## src/rtl/sort4_seq_ctrl.sv

```systemverilog
`default_nettype none
// ============================================================================
// Module      : sort4_seq_ctrl
// Description : Sorts four W-bit unsigned values into descending order with one
//               shared compare-swap unit stepped through a five-step odd-even
//               schedule. Optional swap counter: define SORT4_SWAP_CNT_EN.
// Revision    : 1.0 - initial release
// ============================================================================
module sort4_seq_ctrl #(
    parameter int W = 4
) (
    input  logic           clk,
    input  logic           nrst,
    input  logic           in_valid,
    output logic           in_ready,
    input  logic [4*W-1:0] in_data,
    output logic           out_valid,
    input  logic           out_ready,
    output logic [4*W-1:0] out_data,
    output logic           busy
`ifdef SORT4_SWAP_CNT_EN
    ,
    output logic [2:0]     swap_cnt
`endif
);

    typedef enum logic [1:0] {
        IDLE = 2'd0,
        SORT = 2'd1,
        DONE = 2'd2
    } state_t;

    localparam logic [2:0] c_LAST_STEP = 3'd4;

    state_t         r_state;
    state_t         w_stateNext;
    logic [2:0]     r_step;
    logic [W-1:0]   r_elem [4];

    logic [1:0]     w_idxX;
    logic [1:0]     w_idxY;
    logic [W-1:0]   w_opX;
    logic [W-1:0]   w_opY;
    logic           w_swap;
    logic           w_lastStep;

    // Compare-swap pair for the current step; x is always the lower index.
    always_comb begin
        w_idxX = 2'd1;
        w_idxY = 2'd2;
        case (r_step)
            3'd0: begin w_idxX = 2'd0; w_idxY = 2'd2; end
            3'd1: begin w_idxX = 2'd1; w_idxY = 2'd3; end
            3'd2: begin w_idxX = 2'd0; w_idxY = 2'd1; end
            3'd3: begin w_idxX = 2'd2; w_idxY = 2'd3; end
            default: begin w_idxX = 2'd1; w_idxY = 2'd2; end
        endcase
    end

    assign w_opX = r_elem[w_idxX];
    assign w_opY = r_elem[w_idxY];

    // The single magnitude comparator: exchange only when y is strictly larger,
    // which is the same decision the swap counter needs.
    assign w_swap     = (w_opY > w_opX);
    assign w_lastStep = (r_step == c_LAST_STEP);

    always_ff @(posedge clk or negedge nrst) begin
        if (!nrst) begin
            r_state <= IDLE;
        end else begin
            r_state <= w_stateNext;
        end
    end

    always_comb begin
        w_stateNext = r_state;
        in_ready    = 1'b0;
        out_valid   = 1'b0;
        busy        = 1'b0;
        case (r_state)
            IDLE: begin
                in_ready = 1'b1;
                if (in_valid) begin
                    w_stateNext = SORT;
                end
            end
            SORT: begin
                busy = 1'b1;
                if (w_lastStep) begin
                    w_stateNext = DONE;
                end
            end
            DONE: begin
                out_valid = 1'b1;
                if (out_ready) begin
                    w_stateNext = IDLE;
                end
            end
            default: begin
                w_stateNext = IDLE;
            end
        endcase
    end

    always_ff @(posedge clk or negedge nrst) begin
        if (!nrst) begin
            r_step <= 3'd0;
            for (int i = 0; i < 4; i++) begin
                r_elem[i] <= '0;
            end
        end else begin
            case (r_state)
                IDLE: begin
                    if (in_valid) begin
                        r_elem[0] <= in_data[4*W-1 -: W];
                        r_elem[1] <= in_data[3*W-1 -: W];
                        r_elem[2] <= in_data[2*W-1 -: W];
                        r_elem[3] <= in_data[W-1   -: W];
                        r_step    <= 3'd0;
                    end
                end
                SORT: begin
                    if (w_swap) begin
                        r_elem[w_idxX] <= w_opY;
                        r_elem[w_idxY] <= w_opX;
                    end
                    r_step <= w_lastStep ? 3'd0 : r_step + 3'd1;
                end
                default: begin
                end
            endcase
        end
    end

    // Working registers double as the output holding register.
    assign out_data = {r_elem[0], r_elem[1], r_elem[2], r_elem[3]};

`ifdef SORT4_SWAP_CNT_EN
    logic [2:0] r_swapCnt;

    always_ff @(posedge clk or negedge nrst) begin
        if (!nrst) begin
            r_swapCnt <= 3'd0;
        end else if (r_state == IDLE && in_valid) begin
            r_swapCnt <= 3'd0;
        end else if (r_state == SORT && w_swap) begin
            r_swapCnt <= r_swapCnt + 3'd1;
        end
    end

    assign swap_cnt = r_swapCnt;
`endif

endmodule
`default_nettype wire

```

## config.mk

```make
export PLATFORM = asap7
export DESIGN_NAME = sort4_seq_ctrl
export DESIGN_NICKNAME = d
export VERILOG_FILES = /design/src/rtl/sort4_seq_ctrl.sv
export SDC_FILE = /design/constraint.sdc
export NUM_CORES = 1
export LEC_CHECK = 0
export BUFFER_PORTS_ARGS = -buffer_cell BUFx2_ASAP7_75t_R
export CAP_MARGIN = 30
export CELL_PAD_IN_SITES_DETAIL_PLACEMENT = 1
export CELL_PAD_IN_SITES_GLOBAL_PLACEMENT = 2
export CORE_UTILIZATION = 39
export CORNER = TC
export DETAILED_ROUTE_END_ITERATION = 8
export PLACE_DENSITY_LB_ADDON = 0.1
export SLEW_MARGIN = 30
export SYNTH_ARGS = -nofsm -noshare
export SYNTH_HDL_FRONTEND = slang
export SYNTH_SLANG_ARGS = --single-unit
```

## constraint.sdc

```tcl
# times in ps, capacitances in fF
create_clock -name clk -period 560 [get_ports clk]
set_input_delay 140 -clock clk [delete_from_list [all_inputs] [get_ports clk]]
set_output_delay 140 -clock clk [all_outputs]
set_load 1 [all_outputs]
```

=== Word level (Yosys, flattened, before mapping) ===
Index checks and enable logic that the tools add are counted.

* Register bits after elaboration: 21
* Latch bits: 0
* Memory bits (writable): 0
* ROM bits: 0
* Input port bits: 20
* Output and inout bits: 19
* Logic and storage cells: 61
* Memories kept: 0

* $add $sub $neg: 1
* Multiply operators: 0
* Div/mod/pow operators: 0
* $lt $le $gt $ge: 5
* Equal/unequal tests: 10
* Shifts and indexed selects: 0
* Muxes and demuxes: 27
* Bitwise logic cells: 2
* Reduce and logical (&&, ||, !) cells: 10

{| class="wikitable"
|+ Operator list
! kind !! count
|-
| bitwise mux 16 bit || 2
|-
| two-way mux 16 bit || 2
|-
| case mux 16 bit (2 select lines) || 1
|-
| two-way mux 4 bit || 6
|-
| binary-select mux 4 bit (select 2 bit) || 2
|-
| demux 4 bit (select 2 bit) || 2
|-
| != test 2 bit, second input constant || 4
|-
| case mux 2 bit (2 select lines) || 2
|-
| == test 3 x 2 -> 1 bit, second input constant || 2
|-
| >= comparator 3 bit, second input constant || 2
|-
| less-than comparator 3 x 1 -> 1 bit, second input constant || 2
|-
| two-way mux 2 bit || 3
|-
| two-way mux 3 bit || 2
|-
| inverter 2 -> 3 bit || 2
|-
| case mux 2 bit (3 select lines) || 1
|-
| case mux 3 bit (2 select lines) || 1
|-
| AND reduction 3 bit || 2
|-
| > comparator 4 bit || 1
|-
| OR reduction 2 bit || 2
|-
| adder 3 x 1 -> 3 bit, second input constant || 1
|-
| == test 3 x 1 -> 1 bit, second input constant || 1
|-
| == test 3 bit, second input constant || 1
|-
| logical NOT 3 bit || 1
|-
| two-way mux 1 bit || 3
|-
| 6 further kinds || 7
|}

=== Logic depth before layout (Yosys ltp) ===
Gate-level depths: netlist (run 1).

* Depth after elaboration: 12
* Depth in mapped cells: 10
* Depth with buffers taken out: 7

=== Worst setup path before layout (run 1) ===
OpenSTA, ideal clock, no wires.

* Path type: reg2out
* Start point: register r_state[0]
* End point: output busy
* Data arrival time: 202.2 ps
* Data required time: 420.0 ps
* Slack: 217.8 ps
* Cell stages (with the launch flop): 5
* Path buffers: 1
* Path through: DFFASRHQNx1 -> INVx1 -> NAND2x1 -> INVx1 -> BUFx2

* Word-level cells in the longest chain between the ends: 2

{| class="wikitable"
|+ Ends and longest elaborated chain
! element !! RTL line !! source
|-
| from (decl) || 35 || <nowiki>state_t r_state;</nowiki>
|-
| from (signal assigned) || 72 || <nowiki>r_state <= w_stateNext;</nowiki>
|-
| == test 2 x 1 -> 1 bit || 81 || <nowiki>case (r_state)</nowiki>
|-
| two-way mux 1 bit || 81 ||
|-
| to (decl) || 20 || <nowiki>output logic busy</nowiki>
|}

Every way passes these cells.

=== Worst setup path after layout (run 1) ===
* Start point: register r_step[2]
* End point: register r_elem, in the netlist out_data[4]

* Word-level cells in the longest chain between the ends: 12
* Elaborated cells on any way between the ends: 33
* Classes of those cells: order compare: 5; eq/ne: 4; mux: 16; bitwise: 2; reduce/logical: 6

{| class="wikitable"
|+ Ends and longest elaborated chain
! element !! RTL line !! source
|-
| from (decl) || 37 || <nowiki>logic [2:0] r_step;</nowiki>
|-
| from (signal assigned) || 128 || <nowiki>r_step <= w_lastStep ? 3'd0 : r_step + 3'd1;</nowiki>
|-
| == test 3 x 2 -> 1 bit / logical NOT 3 bit (equally long branches) || 51 || <nowiki>case (r_step)</nowiki>
|-
| OR reduction 2 bit (no source line) || -- ||
|-
| case mux 2 bit (2 select lines) || 51 ||
|-
| inverter 2 -> 3 bit (not written as such) || 60, 125 ||
|-
| >= comparator 3 bit (not written as such) / less-than comparator 3 x 1 -> 1 bit (equally long branches) || 125 || <nowiki>r_elem[w_idxX] <= w_opY;</nowiki>
|-
| logical AND 1 bit (not written as such) || 125 ||
|-
| two-way mux 4 bit (not written as such) || 125 ||
|-
| demux 4 bit (select 2 bit) || 125 ||
|-
| bitwise mux 16 bit || 125 ||
|-
| bitwise mux 16 bit || 126 || <nowiki>r_elem[w_idxY] <= w_opX;</nowiki>
|-
| two-way mux 16 bit || 124 || <nowiki>if (w_swap) begin</nowiki>
|-
| case mux 16 bit (2 select lines) || 113 || <nowiki>case (r_state)</nowiki>
|-
| to (signal, indexed assignment) || 125 ||
|-
| to (signal, indexed assignment) || 126 ||
|-
| to (decl) || 38 || <nowiki>logic [W-1:0] r_elem [4];</nowiki>
|}

Several ways; a longest one is shown, not always the timed one. The select of a mux whose other input is x is not followed.
A chain may end at the register's enable or synchronous reset.

==> results by group, run 1 <==
Route
  – Antenna viol nets, final: 0
  – Via density: between 7 and 8
  – Vias: between 2000 and 2500
  – Number of iterations in the first detailed-routing pass: 4
  – Post-Route WL: about 680 µm
  – Routed wl M3: approximately 350 µm
  – M2 WL: 237 µm
  – M4 wire length: 58 µm
  – DRC violations left: 0
  – DR WL/cell: between 2 and 2.5 µm
  – 1st-iter DRT viols: 103

Critical path
  – Worst Setup Path Type: register to register
  – Delay-heaviest family, CP: compound AO/OA/AOI/OAI gates
  – Crit-path slowest cell: DFFASRHQNx1
  – Critical path cell sequence: INVx2 > AO32x1 > AOI211x1 > OAI22x1 > OR3x1 > AOI22x1 > OA21x2
  – Buf/Inv on CP: 1
  – Startpoint types: register
  – R2r worst-path depth: 7
  – Worst Setup End Kind: register
  – CP required: 595 ps
  – CP Depth: 7
  – CP peak stage delay: 114 ps
  – WP data arrival: between 400 and 500 ps
  – Worst-path fanout max: 20

Clock tree
  – Number of buffers created by CTS: 3
  – # hold bufs at CTS: 0
  – Clk Latency, worst-skew pair: between 40 and 50 ps
  – Clock sink total: 21
  – Max Buffers Root-to-Sink: 2
  – CTS H-tree lvls: 1
  – # resized after CTS: 0
  – Clock root buffer: BUFx2
  – Post-CTS setup buffer count: 0
  – Clock slew at the register clock pins of the worst setup and hold paths: 39 ps
  – CTS tree: built

Timing
  – Final Max Tran Viols: 0
  – Final setup violation count: 0
  – Setup TNS: 0 ps
  – Final worst slack: approximately 110 ps
  – Final hold violations: 0
  – Skew final: 4.62 ps
  – Max Fclk: 2220 MHz
  – Rel. slew slack: between 40% and 50%
  – Period minus WS final: around 450 ps
  – Worst-Margin Slew: between 150 and 200 ps
  – Final worst path period share: 80.6%
  – RSZ-0062 raised after global routing: no

Synthesis
  – Adder-cell area share of the yosys netlist: 0%
  – Mapped Area: around 26 µm²
  – Cells after synthesis: about 190
  – Seq/Total Area, Yosys: a little under a third
  – Largest family of logic cells by synthesized area: compound AO/OA/AOI/OAI gates
  – #FFs+latches synth: 21
  – Synth Warn #: 1
  – Simple-gate share of the synthesized area: between 10% and 20%
  – Post-synthesis compound-gate area fraction: approximately 44%
  – Synth cell types: 32
  – Main flop type after synthesis: DFFASRHQNx1
  – Xor/xnor share of the synthesized area: less than 1%
  – Async set-reset flop share out of synthesis: 100%
  – Mean post-synth cell area: around 0.13 µm²

Status
  – Status: finished clean

Flow run
  – MaxCap Viol Count: 0

Die
  – Die W: 10.1 µm
  – Die area: 102 µm²
  – Die Span Y: a little over 10 µm
  – Row Count: 29
  – Ports: 39
  – Initial Utilization: between 40% and 50%
  – Core box area: 63.0 µm²

Hold path
  – HP Class: register to register
  – Worst Hold Depth: 2

Cells and area
  – Share of cells above drive strength 1: a little under two fifths
  – # diodes: 0
  – Most frequent cells in the layout: BUFx2 (42), AO32x1 (25), INVx1 (21), DFFASRHQNx1 (21), TIEHIx1 (21)
  – Syn-to-layout area delta: 16.5%
  – Final net count: approximately 260
  – Most common cell after layout, fill and taps aside: BUFx2

Place
  – Gpl congestion: approximately 0.54
  – DP Worst Slack: ~120 ps
  – Port bufs: 38
  – Dpl hpwl: between 500 and 600 µm

GRT
  – First-pass GRT wire length: 1050 µm
  – GRT overflow: 0
  – Total GRT Usage: between 8 and 9%
  – Largest net degree at the start of global routing: 24
  – Vias in the first global route: between 2000 and 2500
## path summary, 6_finish.rpt
kind                                          start                       end  slack, ps
max                           r_step[2]$_DFFE_PN0P_   out_data[4]$_DFFE_PN0P_        109
min                        out_data[13]$_DFFE_PN0P_  out_data[13]$_DFFE_PN0P_         76
max reg2reg                   r_step[2]$_DFFE_PN0P_   out_data[4]$_DFFE_PN0P_        109
min reg2reg                out_data[13]$_DFFE_PN0P_  out_data[13]$_DFFE_PN0P_         76
max in group asynchronous                      nrst   out_data[5]$_DFFE_PN0P_        438
min in group asynchronous                      nrst    r_state[1]$_DFFE_PN0P_         98
## area by class of cell
type | instances | area [µm²]
Clock buffer | 4 | 0.292
Inverter | 23 | 1.04
Timing Repair Buffer | 40 | 2.95
Tap cell | 58 | 1.69
Fill cell | 439 | 33.1
Sequential cell | 21 | 7.96
Tie cell | 21 | 0.919
Multi-Input combinational cell | 131 | 15.0
## per-stage QoR
step	area, µm²	hold slack [ps]	instances	util, %
finish	29.9	76.2	298	47.4
global route	29.9	79.9	298	47.4
CTS	29.9	77.8	298	47.4
detailed placement	29.6	80.5	294	47.0
global placement	29.6	79.7	294	47.0
floorplan	26.5	77.5	212	-
## logic make-up (layout without fill, tap and decap cells)
logic type,Yosys count,in the layout
AOI/OAI and AO/OA,91,91
xor gates and xnor gates,1,1
buffers and inverters,39,67
DFF,21,21
other,1,21
and+or+nand+nor,39,39
## cell usage after synthesis, types with 2 or more instances
master | instances | area share, %
AND2x2 | 17 | 5.8
AOI22x1 | 4 | 2.3
OR3x1 | 4 | 1.4
BUFx6f | 4 | 2.3
AOI211x1 | 3 | 2.0
DFFASRHQNx1 | 21 | 31
INVx2 | 2 | 0.45
BUFx3 | 4 | 1.4
NOR2x1 | 4 | 1.4
NOR3x1 | 2 | 1.3
AO21x1 | 13 | 4.4
AO32x1 | 25 | 11
AND4x1 | 2 | 0.80
AO221x1 | 13 | 7.4
AND3x1 | 6 | 2.0
NAND2x1 | 2 | 0.68
INVx1 | 21 | 3.6
AO211x2 | 4 | 3.6
AOI21x1 | 3 | 1.4
BUFx2 | 7 | 2.0
OA21x2 | 20 | 8.0
## registers in the layout, indices dropped and copies added, names as in the netlist
register,count
out_data,16
r_state,2
r_step,3
## metal layers
| layer | up-vias | share of wire (%) | global-route usage (%) |
|---|---|---|---|
| M6 | 0 | 0 | 0 |
| M1 | 810 | - | - |
| M7 | - | 0 | 0 |
| M3 | 159 | 52 | 17.8 |
| M5 | 0 | 4.3 | 2.58 |
| M2 | 1288 | 35 | 17.7 |
| M4 | 37 | 8.6 | 1.62 |
## worst reg2reg max path: stages, from the launching register on
cell and delay [ps]:
DFFASRHQNx1 114, INVx2 46, AO32x1 50, AOI211x1 38
OAI22x1 21, OR3x1 81, AOI22x1 56, OA21x2 32
Power of run 1 is left out: the tool's default activity adds up to more than one toggle a clock period on the data nets, which glitch-free logic cannot reach.
==> run 2, diff against run 1 <==
--- a/config.mk
+++ b/config.mk
@@ -9,7 +9,7 @@
 export CAP_MARGIN = 30
 export CELL_PAD_IN_SITES_DETAIL_PLACEMENT = 1
 export CELL_PAD_IN_SITES_GLOBAL_PLACEMENT = 2
-export CORE_UTILIZATION = 39
+export CORE_UTILIZATION = 36
 export CORNER = TC
 export DETAILED_ROUTE_END_ITERATION = 8
 export PLACE_DENSITY_LB_ADDON = 0.1
==> constraint.sdc (replaced) <==
# times in ps, capacitances in fF
create_clock -name clk -period 450 [get_ports clk]
set_input_delay 112.5 -clock clk [delete_from_list [all_inputs] [get_ports clk]]
set_output_delay 112.5 -clock clk [all_outputs]
set_load 1 [all_outputs]
==> run 2 against run 1 <==
Register-to-register slack got worse by 52 ps. Critical path depth up 2. Utilization shrank 2.2 points. Die area grew 6.7%. Routed wire length increased by 6.4%. Count of clock-buffer cells in the layout did not move. First-iteration DRC count decreased by 17%.
==> results by group, run 2 (synthesized netlist as in run 1, its figures left out) <==
Critical path
  – R2R Setup Slk: 57 ps (was 109 ps)
  – Worst-path fanout max: 19 (was 20)
  – WP data arrival: 429 ps (was 486 ps)
  – R2r endpoint: out_data[9]$_DFFE_PN0P_ (was out_data[4]$_DFFE_PN0P_)
  – CP required: 486 ps (was 595 ps)
  – Startpoint types: register (unchanged)
  – R2r startpoint: r_step[0]$_DFFE_PN0P_ (was r_step[2]$_DFFE_PN0P_)
  – Worst Setup End Kind: register (unchanged)
  – Worst Setup Path Type: register to register (unchanged)
  – R2r worst-path depth: 9 (was 7)

Hold path
  – HP Class: input port to asynchronous set/reset pin (was register to register)

Clock tree
  – CTS tree: built (unchanged)
  – Post-CTS setup buffer count: 0 (unchanged)
  – Max Buffers Root-to-Sink: 2 (unchanged)
  – CTS H-tree lvls: 1 (unchanged)
  – Number of buffers created by CTS: 3 (unchanged)
  – # resized after CTS: 0 (unchanged)
  – Clock sink total: 21 (unchanged)
  – # hold bufs at CTS: 0 (unchanged)
  – Clock root buffer: BUFx2 (unchanged)
  – Clk Latency, worst-skew pair: 50 ps (was 49 ps)
  – Clock slew at the register clock pins of the worst setup and hold paths: 41 ps (was 39 ps)

GRT
  – Vias in the first global route: 2152 (was 2169)
  – Largest net degree at the start of global routing: 22 (was 24)
  – Total GRT Usage: 8.05% (was 8.24%)
  – GRT overflow: 0 (unchanged)
  – First-pass GRT wire length: 1110 µm (was 1050 µm)
  – M2 Use GR: 18.0% (was 17.7%)
  – Routing usage on M3: 16.6% (was 17.8%)
  – GR M4 Demand/Resource: 1.80% (was 1.62%)
  – Most used routing layer: M2 (was M3)

Timing
  – Setup TNS: 0 ps (unchanged)
  – Final Max Tran Viols: 0 (unchanged)
  – Period minus WS final: 393 ps (was 451 ps)
  – Final hold violations: 0 (unchanged)
  – RSZ-0062 raised after global routing: no (unchanged)
  – Rel. slew slack: 59.8% (was 47.0%)
  – Worst-Margin Slew: 129 ps (was 170 ps)
  – Max Fclk: 2540 MHz (was 2220 MHz)
  – Final worst path period share: 87.4% (was 80.6%)
  – Fin Hold WS: 66.9 ps (was 76.2 ps)
  – Final setup violation count: 0 (unchanged)
  – Skew final: 4.03 ps (was 4.62 ps)

Route
  – DRC violations left: 0 (unchanged)
  – Post-Route WL: 720 µm (was 677 µm)
  – Antenna viol nets, final: 0 (unchanged)
  – Number of iterations in the first detailed-routing pass: 3 (was 4)
  – DR WL/cell: 2.35 µm (was 2.27 µm)
  – Via density: 7.31 (was 7.70)
  – 1st-iter DRT viols: 86 (was 103)
  – Vias: 2243 (was 2294)

Cells and area
  – Non-Filler Instances: 307 (was 298)
  – Most common cell after layout, fill and taps aside: BUFx2 (unchanged)
  – Final net count: 268 (was 261)
  – Footprint of the multi-input gates: 15.0 µm² (unchanged)
  – Syn-to-layout area delta: 19.7% (was 16.5%)
  – Fill cell count: 463 (was 439)
  – # diodes: 0 (unchanged)
  – Number of flip-flops in the largest register: 16 (unchanged)
  – Most frequent cells in the layout: BUFx2 (41), AO32x1 (25), INVx1 (21), DFFASRHQNx1 (21), TIEHIx1 (21) (was BUFx2 (42), AO32x1 (25), INVx1 (21), DFFASRHQNx1 (21), TIEHIx1 (21))
  – FF+latch area: 7.96 µm² (unchanged)
  – Share of cells above drive strength 1: 40.1% (was 38.3%)

Place
  – Gpl congestion: 0.560 (was 0.543)
  – Dpl hpwl: 566 µm (was 521 µm)
  – DP Cell Count: 303 (was 294)
  – Port bufs: 38 (unchanged)

Die
  – Die area: 109 µm² (was 102 µm²)
  – Initial Utilization: 37.8% (was 40.7%)
  – Core box area: 67.8 µm² (was 63.0 µm²)
  – Die W: 10.4 µm (was 10.1 µm)
  – Ports: 39 (unchanged)
  – Die Span Y: 10.4 µm (was 10.1 µm)
  – Row Count: 30 (was 29)

Status
  – Status: finished clean (unchanged)

Flow run
  – MaxCap Viol Count: 0 (unchanged)
[run 2: area by class of cell]
cell class              count  share of cell area, %
well taps                  60                   5.70
flip-flops and latches     21                   25.9
multi-input cells         131                   49.0
tie cells                  21                   2.99
inverters                  23                   3.37
clock buffers               4                   1.38
repair buffers             47                   11.6
[run 2: layer usage]
metal  up-vias  wire [µm]
M5           0         32
M2        1251        271
M7           -          0
M6           0          0
M4          31         59
M1         824          -
M3         137        357
[run 2: worst max path at each step]
stage	start	slack (ps)	depth (start not counted)	end
finish	r_step[0]$_DFFE_PN0P_	57	9	out_data[9]$_DFFE_PN0P_
floorplan	r_step[0]$_DFFE_PN0P_	124	9	out_data[0]$_DFFE_PN0P_
CTS	r_step[0]$_DFFE_PN0P_	61	9	out_data[9]$_DFFE_PN0P_
global route	r_step[0]$_DFFE_PN0P_	48	9	out_data[9]$_DFFE_PN0P_
global placement	r_step[0]$_DFFE_PN0P_	75	9	out_data[15]$_DFFE_PN0P_
detailed placement	r_step[0]$_DFFE_PN0P_	67	9	out_data[2]$_DFFE_PN0P_
[run 2: through the flow]
| step | util, % | worst slack, ps | cell area, µm² |
|---|---|---|---|
| after floorplan | - | 124 | 26.5 |
| after global placement | 44.6 | 75.1 | 30.3 |
| after detailed placement | 44.6 | 66.7 | 30.3 |
| after CTS | 45.3 | 60.7 | 30.7 |
| after global routing | 45.3 | 47.8 | 30.7 |
| final | 45.3 | 56.9 | 30.7 |
[run 2: critical path: stages, from the launching register on]
cell and delay [ps]:
DFFASRHQNx1 87, BUFx3 45, AND2x4 31, AO32x1 34, AO221x1 36, OA22x2 26, OR3x1 32, BUFx3 28
AOI22x1 25, OA21x2 30
Power of run 2 is left out for the same reason.
